==> src/rtl/alu_uart_ctrl_pkg.sv <==
// Shared definitions for the ALU sequencing front end: FSM encoding and ALU opcodes.
// Latency: n/a (definitions only).
// Backpressure: n/a.
package alu_uart_ctrl_pkg;

    localparam logic [2:0] ST_GET_A    = 3'd0;
    localparam logic [2:0] ST_GET_B    = 3'd1;
    localparam logic [2:0] ST_GET_OP   = 3'd2;
    localparam logic [2:0] ST_COMPUTE  = 3'd3;
    localparam logic [2:0] ST_SEND     = 3'd4;

    typedef enum logic [2:0] {
        GET_A   = ST_GET_A,
        GET_B   = ST_GET_B,
        GET_OP  = ST_GET_OP,
        COMPUTE = ST_COMPUTE,
        SEND    = ST_SEND
    } state_t;

    // Opcodes understood by the ALU; anything else yields a zero result there.
    localparam logic [5:0] OP_ADD = 6'b100000;
    localparam logic [5:0] OP_SUB = 6'b100010;
    localparam logic [5:0] OP_AND = 6'b100100;
    localparam logic [5:0] OP_OR  = 6'b100101;
    localparam logic [5:0] OP_XOR = 6'b100110;
    localparam logic [5:0] OP_NOR = 6'b100111;
    localparam logic [5:0] OP_SRA = 6'b000011;
    localparam logic [5:0] OP_SRL = 6'b000010;

endpackage

==> src/rtl/alu_uart_ctrl.sv <==
// Collects A, B, opcode from an rx pulse stream, presents them to the ALU, returns the result on tx.
// Latency: result valid two edges after the opcode pulse is accepted (one full ALU settle cycle).
// Backpressure: tx is valid/ready; rx cannot be stalled, words arriving in COMPUTE/SEND are dropped and flagged.
module alu_uart_ctrl
    import alu_uart_ctrl_pkg::*;
#(
    parameter int NB_DATA = 8,
    parameter int NB_OP   = 6
) (
    input  logic               i_clk,
    input  logic               i_rst,
    input  logic [NB_DATA-1:0] i_rx_data,
    input  logic               i_rx_valid,
    output logic [NB_DATA-1:0] o_data_a,
    output logic [NB_DATA-1:0] o_data_b,
    output logic [NB_OP-1:0]   o_op,
    input  logic [NB_DATA-1:0] i_result,
    output logic [NB_DATA-1:0] o_tx_data,
    output logic               o_tx_valid,
    input  logic               i_tx_ready,
    output logic               o_overrun,
    output logic               o_busy
);

    state_t state;

    always_ff @(posedge i_clk or posedge i_rst) begin
        if (i_rst) begin
            state      <= GET_A;
            o_data_a   <= '0;
            o_data_b   <= '0;
            o_op       <= '0;
            o_tx_data  <= '0;
            o_tx_valid <= 1'b0;
            o_overrun  <= 1'b0;
            o_busy     <= 1'b0;
        end else begin
            case (state)
                GET_A: begin
                    if (i_rx_valid) begin
                        o_data_a <= i_rx_data;
                        o_busy   <= 1'b1;
                        state    <= GET_B;
                    end
                end
                GET_B: begin
                    if (i_rx_valid) begin
                        o_data_b <= i_rx_data;
                        state    <= GET_OP;
                    end
                end
                GET_OP: begin
                    if (i_rx_valid) begin
                        o_op  <= i_rx_data[NB_OP-1:0];
                        state <= COMPUTE;
                    end
                end
                // o_op has been stable for a full cycle here, so i_result is settled.
                COMPUTE: begin
                    o_tx_data  <= i_result;
                    o_tx_valid <= 1'b1;
                    state      <= SEND;
                    if (i_rx_valid) begin
                        o_overrun <= 1'b1;
                    end
                end
                SEND: begin
                    if (i_rx_valid) begin
                        o_overrun <= 1'b1;
                    end
                    if (o_tx_valid && i_tx_ready) begin
                        o_tx_valid <= 1'b0;
                        o_busy     <= 1'b0;
                        state      <= GET_A;
                    end
                end
                default: begin
                    o_tx_valid <= 1'b0;
                    o_busy     <= 1'b0;
                    state      <= GET_A;
                end
            endcase
        end
    end

endmodule

==> config.mk <==
export PLATFORM = asap7
export DESIGN_NAME = alu_uart_ctrl
export DESIGN_NICKNAME = d
export VERILOG_FILES = /design/src/rtl/alu_uart_ctrl_pkg.sv /design/src/rtl/alu_uart_ctrl.sv
export SDC_FILE = /design/constraint.sdc
export NUM_CORES = 1
export LEC_CHECK = 0
export BUFFER_PORTS_ARGS = -buffer_cell BUFx2_ASAP7_75t_R
export CAP_MARGIN = 20
export CORE_UTILIZATION = 40
export CORNER = WC
export DETAILED_ROUTE_END_ITERATION = 10
export PLACE_DENSITY = 0.72
export SLEW_MARGIN = 15
export SYNTH_ARGS = -nofsm -noshare
export SYNTH_HDL_FRONTEND = slang
export SYNTH_SLANG_ARGS = --single-unit
export TNS_END_PERCENT = 20
==> constraint.sdc <==
# times in ps, capacitances in fF
create_clock -name i_clk -period 354 [get_ports i_clk]
set_clock_uncertainty 5 [all_clocks]
set_input_delay 70.8 -clock i_clk [delete_from_list [all_inputs] [get_ports i_clk]]
set_output_delay 70.8 -clock i_clk [all_outputs]
set_load 2 [all_outputs]
==> flow_summary_export.csv, run 1 <==
group,metric,value,unit
power,sw_frac_of_total,35.8,%
synth,ys_warn_count,1,
clock_tree,cts_num_sinks,36,
cells_and_area,drive_gt1_share,45.7,%
route,vias,1832,
synth,avgSynthCellArea,0.148,µm²
floorplan,start_util,41.8,%
route,drt-initial-drc-count,39,
route,drt_pass1_iterations,4,
synth,synthCells,166,
synth,ys_types,20,
flow_run,drv_cap,0,
worst_setup_path,required,398,ps
placed_design,io_buffer_count,52,
route,drcViolationCount,0,
clock_tree,path_clk_slew,55,ps
synth,yosysTopAreaCell,"DFFASRHQNx1",
power,p_comb_share,51.6,%
synth,synth_top_area_share,55.5,%
route,antenna_left,0,
worst_setup_path,ff2ff_path_depth,3,
sta,min_period,335,ps
sta,max_freq,2.99,GHz
clock_tree,post-cts-setup-buffers,0,
cells_and_area,final_util,54.0,%
worst_setup_path,cp_cell_sequence,"BUFx2 > AND4x1 > OA21x2",
worst_setup_path,path_depth,3,
synth,synth_common_cells,"DFFASRHQNx1, INVx1, OA21x2",
synth,ys_top_cells_by_area,"DFFASRHQNx1, OA21x2, OR4x1, INVx1, OR2x2",
worst_setup_path,cp_slowest_stage_delay,116,ps
hold_path,min_path_type,"in -> reg",
clock_tree,clk_latency,77,ps
synth,syn_area,24.6,µm²
hold_path,hold_start,"i_rx_data[7]",
global_route,grt_usage,6.35,%
sta,post-route-period-util,94.6,%
power,p_int,0.315,mW
global_route,grt_max_degree,37,
placed_design,dp_hpwl,370,µm
worst_setup_path,path_class,"reg -> reg",
cells_and_area,diodes,0,
worst_setup_path,path_buf_inv,1,
floorplan,chipHeight,9.84,µm
power,power.share.clock,10.7,%
placed_design,pre_cts_ws,17.5,ps
clock_tree,htreeDepth,2,
placed_design,gp_congestion,0.515,
worst_setup_path,regToRegStartpoint,"state[0]$_DFFE_PP0P_",
worst_setup_path,crit_path_start_kind,"flip-flop",
floorplan,num_io_pins,53,
sta,relSlewSlack,26.0,%
sta,finalSetupTns,0,ps
floorplan,core_region_area,58.8,µm²
route,wl_per_cell,1.55,µm
power,p_switching,0.176,mW
global_route,first_global_vias,1796,
synth,synth-seq-area-share,55.5,%
floorplan,row_count,28,
cells_and_area,stdcell_area,31.7,µm²
synth,synth-seq-cells,36,
floorplan,die-width,9.84,µm
global_route,grt-ovfl-total,0,
outcome,status,"complete, no violations",
placed_design,placed_area,31.0,µm²
worst_setup_path,cpLargestDelayFamily,"flip-flops",
power,p_leak,275,nW
hold_path,hold_depth,2,
power,power.density,15500,nW/µm²
sta,rsz0062_at_grt,"false",
power,pwr-share-seq,37.8,%
power,ir_worst_vdd,4110,µV
sta,timing.final.ws_setup,19.2,ps
sta,drv_slew,0,
floorplan,dieArea,96.7,µm²
cells_and_area,final_nets,278,
worst_setup_path,cp_max_fo,9,
synth,synth_ff_type,"DFFASRHQNx1",
sta,hold_violations,0,
clock_tree,numCtsBuffers,5,
sta,setup_viol_count_final,0,
clock_tree,ctsLongestPathBuffers,2,
route,wirelength,488,µm
worst_setup_path,crit_slowest_cell,"DFFASRHQNx1",
worst_setup_path,crit_path_end_kind,"flip-flop",
clock_tree,cts_tree,"done",
clock_tree,cts_root_buf,"BUFx2",
placed_design,numPlacedInstances,307,
global_route,grt_first_pass_wirelength,808,µm
synth,synth.most_common_cell,"DFFASRHQNx1",
cells_and_area,area_growth,29.1,%
sta,worst_slew_pin_slew,237,ps
worst_setup_path,cp_data_arrival_time,378,ps
synth,async_flop_share,100,%
worst_setup_path,cp-startpoint,"state[0]$_DFFE_PP0P_",
cells_and_area,final_cells,314,
route,via_per_inst,5.83,
==> metrics by stage <==
step | hold slack [ps] | total power, mW
after floorplan | 80.6 | 0.381
after CTS | 15.3 | 0.494
after global placement | 99.7 | 0.441
after global routing | 10.3 | 0.511
after detailed placement | 100 | 0.443
final | 16.3 | 0.491
==> path summary, 6_finish.rpt <==
path,to,slack (ps)
worst max-delay path,o_op[1]$_DFFE_PP0P_,19
worst min-delay path,o_data_a[7]$_DFFE_PP0P_,16
worst max register to register,o_op[1]$_DFFE_PP0P_,19
worst min register to register,o_op[4]$_DFFE_PP0P_,99
max in group asynchronous,o_overrun$_DFFE_PP0P_,246
min in group asynchronous,o_data_b[2]$_DFFE_PP0P_,39
==> per-layer routing <==
layer	global-route usage, %	vias up	part of all wire [%]	wire length [µm]
M1	-	690	-	-
M2	13.8	958	36	174
M3	11.5	140	46	226
M4	2.33	44	9.6	47
M5	3.82	0	8.2	40
M6	0	0	0	0
M7	0	-	0	0
==> power groups by stage <==
stage	logic, mW	clock network (mW)	registers, mW
finish	0.253	0.0525	0.186
global route	0.267	0.0559	0.188
CTS	0.255	0.0532	0.186
detailed placement	0.254	0	0.189
global placement	0.253	0	0.188
floorplan	0.198	0	0.184
==> flip-flops by register name, indices dropped and copies added, names as in the netlist <==
name and count:
o_data_b 8, o_busy 1, o_overrun 1, o_data_a 8, o_op 6, state 3
o_tx_data 8, o_tx_valid 1
==> area by class of cell <==
cell class	instances	area, µm²
timing repair buffer	60	4.39
inverter	38	1.72
sequential	36	13.6
multi-input combinational	81	8.11
tie	36	1.57
tap	56	1.63
clock buffer	6	0.569
clock inverter	1	0.0875
fill	357	27.1
==> worst register-to-register path: cells and delay by family (launching register included) <==
family          cells  stage delay [ps]
flops               1              116
compound gates      1               46
simple gates        1               77
buf+inv             1               61
==> logic make-up after synthesis <==
kind of cell / share of synthesized area, %
buffers and inverters: 11.3
other: 0.178
AND/OR/NAND/NOR: 16.8
AO/OA/AOI/OAI: 16.1
flip-flops: 55.5
==> what timing repair did <==
action | in CTS | in global routing
hold endpoints to repair | 0 | 0
hold buffers | 0 | 0
setup endpoints to repair | 0 | 5
resized for setup | 0 | 2
==> cell usage in the layout, fill, tap and decap left out, types with 2 or more instances in the layout <==
cell type	Yosys	layout
TIEHIx1	1	36
OR4x1	22	22
AND4x2	2	2
OR3x1	2	2
BUFx2	2	64
OR2x2	8	8
AND2x2	3	3
DFFASRHQNx1	36	36
INVx1	35	34
AO21x1	5	5
OA21x2	32	32
INVx2	3	4
(Power assumes the default switching activity.)
==> inputs of run 2 (changes only) <==
Settings changed: CELL_PAD_IN_SITES_DETAIL_PLACEMENT set to 0, CELL_PAD_IN_SITES_GLOBAL_PLACEMENT set to 2, CORE_UTILIZATION 40 to 34, PLACE_DENSITY 0.72 to 0.87.
==> run 2 against run 1 <==
  * Clock power increased by 29%
  * Clock-buffer cell count increased by 2
  * Sequential power about the same
  * Non-clock buffer count increased by 3
  * Cell area increased by 2.1%
  * Global-route usage decreased by 0.38 points
  * Critical path depth unchanged
  * Register-to-register slack about the same
  * Setup slack got worse by 1.0 ps
  * Maximum frequency decreased by 0.30%
  * Sequential cell count unchanged
  * Critical path type unchanged
  * Routed wire length increased by 5.3%
==> flow_summary_export.csv, run 2 (same netlist as run 1, synthesis figures left out) <==
group,metric,value,unit
route,wl_per_cell,1.59,µm
sta,max_freq,2.98,GHz
worst_setup_path,path_buf_inv,1,
floorplan,row_count,31,
placed_design,io_buffer_count,52,
cells_and_area,drive_gt1_share,46.2,%
sta,relSlewSlack,24.4,%
sta,finalSetupTns,0,ps
floorplan,core_region_area,70.5,µm²
power,p_total,0.508,mW
global_route,grt_usage,5.97,%
sta,hold_violations,0,
worst_setup_path,crit_path_start_kind,"flip-flop",
route,drt_pass1_iterations,3,
worst_setup_path,cpLargestDelayFamily,"flip-flops",
clock_tree,cts_root_buf,"BUFx2",
power,p_leak,284,nW
sta,min_period,336,ps
outcome,status,"complete, no violations",
cells_and_area,final_nets,281,
floorplan,dieArea,110,µm²
clock_tree,path_clk_slew,53,ps
global_route,first_global_vias,1767,
route,wl_m4,49,µm
placed_design,pre_cts_ws,15.5,ps
route,drcViolationCount,0,
floorplan,start_util,34.8,%
route,drt-m2-wl,219,µm
global_route,grt-ovfl-total,0,
floorplan,num_io_pins,53,
route,drt-initial-drc-count,25,
worst_setup_path,cp_max_fo,11,
floorplan,die-width,10.5,µm
route,dr_wl_m3,226,µm
route,antenna_left,0,
cells_and_area,largestRegisters,"o_data_a: 8 flops, o_data_b: 8 flops, o_tx_data: 8 flops",
worst_setup_path,cp_cell_sequence,"BUFx2 > AND4x2 > OA21x2",
power,ir_worst_vdd,2780,µV
placed_design,dp_hpwl,381,µm
sta,rsz0062_at_grt,"false",
worst_setup_path,path_class,"reg -> reg",
clock_tree,cts_num_sinks,36,
worst_setup_path,required,399,ps
route,wirelength,514,µm
sta,post-route-period-util,94.9,%
clock_tree,clk_latency,77,ps
worst_setup_path,crit_path_end_kind,"flip-flop",
worst_setup_path,cp_slowest_stage_delay,114,ps
worst_setup_path,crit_slowest_cell,"DFFASRHQNx1",
route,vias,1772,
global_route,grt_max_degree,37,
cells_and_area,layout_common_cells,"BUFx2, DFFASRHQNx1, TIEHIx1",
sta,drv_slew,0,
power,power.density,15700,nW/µm²
clock_tree,ctsLongestPathBuffers,2,
cells_and_area,stdcell_area,32.4,µm²
clock_tree,htreeDepth,2,
clock_tree,cts_tree,"done",
worst_setup_path,cp_data_arrival_time,381,ps
sta,setup_viol_count_final,0,
placed_design,gp_congestion,0.526,
route,via_per_inst,5.47,
cells_and_area,final_common_cell,"BUFx2",
flow_run,drv_cap,0,
cells_and_area,area_growth,31.9,%
clock_tree,cts_hold_buffers,0,
clock_tree,numCtsBuffers,5,
floorplan,chipHeight,10.5,µm
sta,worst_slew_pin_slew,242,ps
sta,timing.final.ws_setup,18.2,ps
global_route,grt_first_pass_wirelength,825,µm
placed_design,placed_area,31.4,µm²
hold_path,min_path_type,"in -> reg",
cells_and_area,diodes,0,
-- run 2: layout make-up --
cell class	instances	area, µm²
inverter	38	1.72
clock buffer	8	0.948
tap	62	1.81
timing repair buffer	63	4.61
tie	36	1.57
fill	417	38.1
multi-input combinational	81	8.09
sequential	36	13.6
-- run 2: where the power goes --
part	total, mW	switching [mW]	internal (mW)
logic	0.255	0.126	0.129
registers	0.185	0.0183	0.167
clock network	0.0678	0.0306	0.0372
total	0.508	0.175	0.333
-- run 2: through the flow --
stage          utilization, %  std cells  hold slack, ps
2_1_floorplan               -        201            80.6
3_3_place_gp             44.5        315             101
3_5_place_dp             44.5        315            99.9
4_1_cts                  45.8        323            14.2
5_1_grt                  45.9        324            9.37
6_report                 45.9        324            18.3
-- run 2: path summary, 6_finish.rpt --
path,startpoint,endpoint,slack [ps],depth (start not counted)
setup / recovery,state[1]$_DFFE_PP0P_,o_data_b[7]$_DFFE_PP0P_,18,3
hold / removal,i_rx_data[6],o_data_a[6]$_DFFE_PP0P_,18,2
setup reg to reg,state[1]$_DFFE_PP0P_,o_data_b[7]$_DFFE_PP0P_,18,3
hold reg to reg,o_data_b[1]$_DFFE_PP0P_,o_data_b[1]$_DFFE_PP0P_,100,2
max in group asynchronous,i_rst,o_data_a[2]$_DFFE_PP0P_,245,2
min in group asynchronous,i_rst,o_tx_data[7]$_DFFE_PP0P_,43,2
-- run 2: what timing repair did --
item                                    CTS  global route
gates resized for setup                   0             1
setup buffers                             0             1
endpoints found under the setup margin    0             8
hold endpoints to repair                  0             0
-- run 2: worst reg2reg max path, delay by kind of cell, from the launching register on --
| kind | cells | stage delay, ps |
|---|---|---|
| buffers and inverters | 1 | 63 |
| flip-flops | 1 | 114 |
| AO/OA/AOI/OAI | 1 | 45 |
| AND/OR/NAND/NOR | 1 | 82 |
-- run 2: routing by layer --
| layer | global-route usage [%] | part of all wire (%) | up-vias |
|---|---|---|---|
| M7 | 0 | 0 | - |
| M6 | 0 | 0 | 0 |
| M5 | 2.03 | 3.5 | 0 |
| M4 | 3.53 | 9.5 | 21 |
| M3 | 10.8 | 44 | 90 |
| M2 | 13.2 | 43 | 964 |
| M1 | - | - | 697 |
==> inputs of run 3 (changes only) <==
Settings changed: CELL_PAD_IN_SITES_GLOBAL_PLACEMENT 2 to 1, CORE_UTILIZATION 34 to 40, PLACE_DENSITY 0.87 to 0.85, SETUP_SLACK_MARGIN set to 5.0.
Clock period 354 ps to 410 ps, I/O delays scaled along.
==> run 3 against run 2 <==
  * Register-to-register slack improved by 14 ps
  * Cell area decreased by 1.9%
  * Via count increased by 1.2%
  * Sequential share of layout area increased by 0.83 points
==> flow_summary_export.csv, run 3 (same netlist as run 1, synthesis figures left out) <==
group,metric,value,unit
cells_and_area,layout_common_cells,"BUFx2, DFFASRHQNx1, TIEHIx1",
sta,worst_slew_pin_slew,234,ps
worst_setup_path,crit_path_end_kind,"flip-flop",
outcome,status,"complete, no violations",
route,wl_m4,39,µm
flow_run,drv_cap,0,
cells_and_area,diodes,0,
sta,post-route-period-util,92.2,%
clock_tree,post_cts_resize_count,0,
clock_tree,cts_root_buf,"BUFx2",
power,power.share.clock,13.3,%
clock_tree,post-cts-setup-buffers,0,
sta,whs,28.7,ps
cells_and_area,final_nets,275,
placed_design,placed_area,30.8,µm²
power,p_switching,0.150,mW
sta,max_freq,2.65,GHz
worst_setup_path,crit_path_start_kind,"flip-flop",
clock_tree,clk_latency,76,ps
power,ir_worst_vdd,2990,µV
power,sw_frac_of_total,34.7,%
clock_tree,htreeDepth,2,
floorplan,chipHeight,9.84,µm
cells_and_area,largestRegisters,"o_data_a: 8 flops, o_data_b: 8 flops, o_tx_data: 8 flops",
sta,relSlewSlack,26.7,%
route,drt_pass1_iterations,2,
sta,setup_viol_count_final,0,
clock_tree,cts_hold_buffers,0,
clock_tree,path_clk_slew,51,ps
floorplan,num_io_pins,53,
floorplan,start_util,41.8,%
cells_and_area,area_growth,29.3,%
clock_tree,cts_tree,"done",
cells_and_area,final_common_cell,"BUFx2",
placed_design,gp_congestion,0.513,
power,pwr-share-seq,37.2,%
power,p_leak,276,nW
route,wirelength,492,µm
worst_setup_path,cp_max_fo,13,
sta,drv_slew,0,
route,drt-m2-wl,191,µm
worst_setup_path,cp_data_arrival_time,422,ps
global_route,grt-ovfl-total,0,
sta,rsz0062_at_grt,"false",
cells_and_area,drive_gt1_share,44.9,%
placed_design,io_buffer_count,52,
worst_setup_path,required,454,ps
global_route,grt_max_degree,37,
floorplan,row_count,28,
route,wl_per_cell,1.58,µm
route,vias,1793,
placed_design,dp_hpwl,380,µm
floorplan,die-width,9.84,µm
global_route,first_global_vias,1820,
route,antenna_left,0,
clock_tree,cts_num_sinks,36,
global_route,grt_usage,6.54,%
floorplan,dieArea,96.7,µm²
route,drt-initial-drc-count,27,
power,p_int,0.283,mW
clock_tree,numCtsBuffers,5,
power,power.density,13600,nW/µm²
route,topRoutingLayerUsed,"M5",
clock_tree,ctsLongestPathBuffers,2,
route,via_per_inst,5.75,
floorplan,core_region_area,58.8,µm²
global_route,grt_first_pass_wirelength,815,µm
worst_setup_path,path_class,"reg -> reg",
route,drcViolationCount,0,
hold_path,min_path_type,"in -> reg",
sta,finalSetupTns,0,ps
sta,hold_violations,0,
sta,min_period,378,ps
cells_and_area,stdcell_area,31.8,µm²
power,p_comb_share,49.5,%
route,dr_wl_m3,228,µm
run 3: worst max-delay path, stage by stage, from the launching register on:
cell         delay [ps]
DFFASRHQNx1         128
INVx2                54
AND3x1               98
AO221x1              64
run 3: final timing paths:
| path | start | endpoint | slack [ps] | cells after the start |
|---|---|---|---|---|
| hold / removal | i_rx_data[6] | o_data_a[6]$_DFFE_PP0P_ | 29 | 2 |
| setup / recovery | state[1]$_DFFE_PP0P_ | o_overrun$_DFFE_PP0P_ | 32 | 3 |
| setup reg to reg | state[1]$_DFFE_PP0P_ | o_overrun$_DFFE_PP0P_ | 32 | 3 |
| min in group asynchronous | i_rst | o_data_b[6]$_DFFE_PP0P_ | 51 | 2 |
| max in group asynchronous | i_rst | o_tx_valid$_DFFE_PP0P_ | 294 | 2 |
| hold reg to reg | o_op[4]$_DFFE_PP0P_ | o_op[4]$_DFFE_PP0P_ | 100 | 2 |
run 3: final cells by class:
| cell class | instances | area [µm²] |
|---|---|---|
| Timing Repair Buffer | 57 | 4.16 |
| Multi-Input combinational cell | 81 | 8.09 |
| Fill cell | 360 | 27.0 |
| Inverter | 38 | 1.72 |
| Clock buffer | 8 | 0.948 |
| Tie cell | 36 | 1.57 |
| Tap cell | 56 | 1.63 |
| Sequential cell | 36 | 13.6 |
run 3: power groups by stage:
stage | combinational, mW | clock [mW] | sequential [mW]
detailed placement | 0.215 | 0 | 0.165
global route | 0.226 | 0.0613 | 0.164
floorplan | 0.171 | 0 | 0.159
CTS | 0.216 | 0.0585 | 0.162
finish | 0.214 | 0.0578 | 0.161
global placement | 0.214 | 0 | 0.163
run 3: stage by stage:
| stage | std cells | power, mW | setup slack [ps] | util [%] |
|---|---|---|---|---|
| floorplan | 201 | 0.329 | 104 | - |
| global placement | 304 | 0.377 | 56.3 | 52.4 |
| detailed placement | 304 | 0.380 | 39.9 | 52.4 |
| CTS | 312 | 0.436 | 31.6 | 54.0 |
| global route | 312 | 0.451 | 17.4 | 54.0 |
| finish | 312 | 0.433 | 31.9 | 54.0 |
run 3: layer usage:
layer | GRT usage [%] | vias to the layer above
M1 | - | 685
M4 | 2.83 | 35
M2 | 14.4 | 966
M5 | 3.25 | 0
M3 | 11.9 | 107
M6 | 0 | 0
M7 | 0 | -
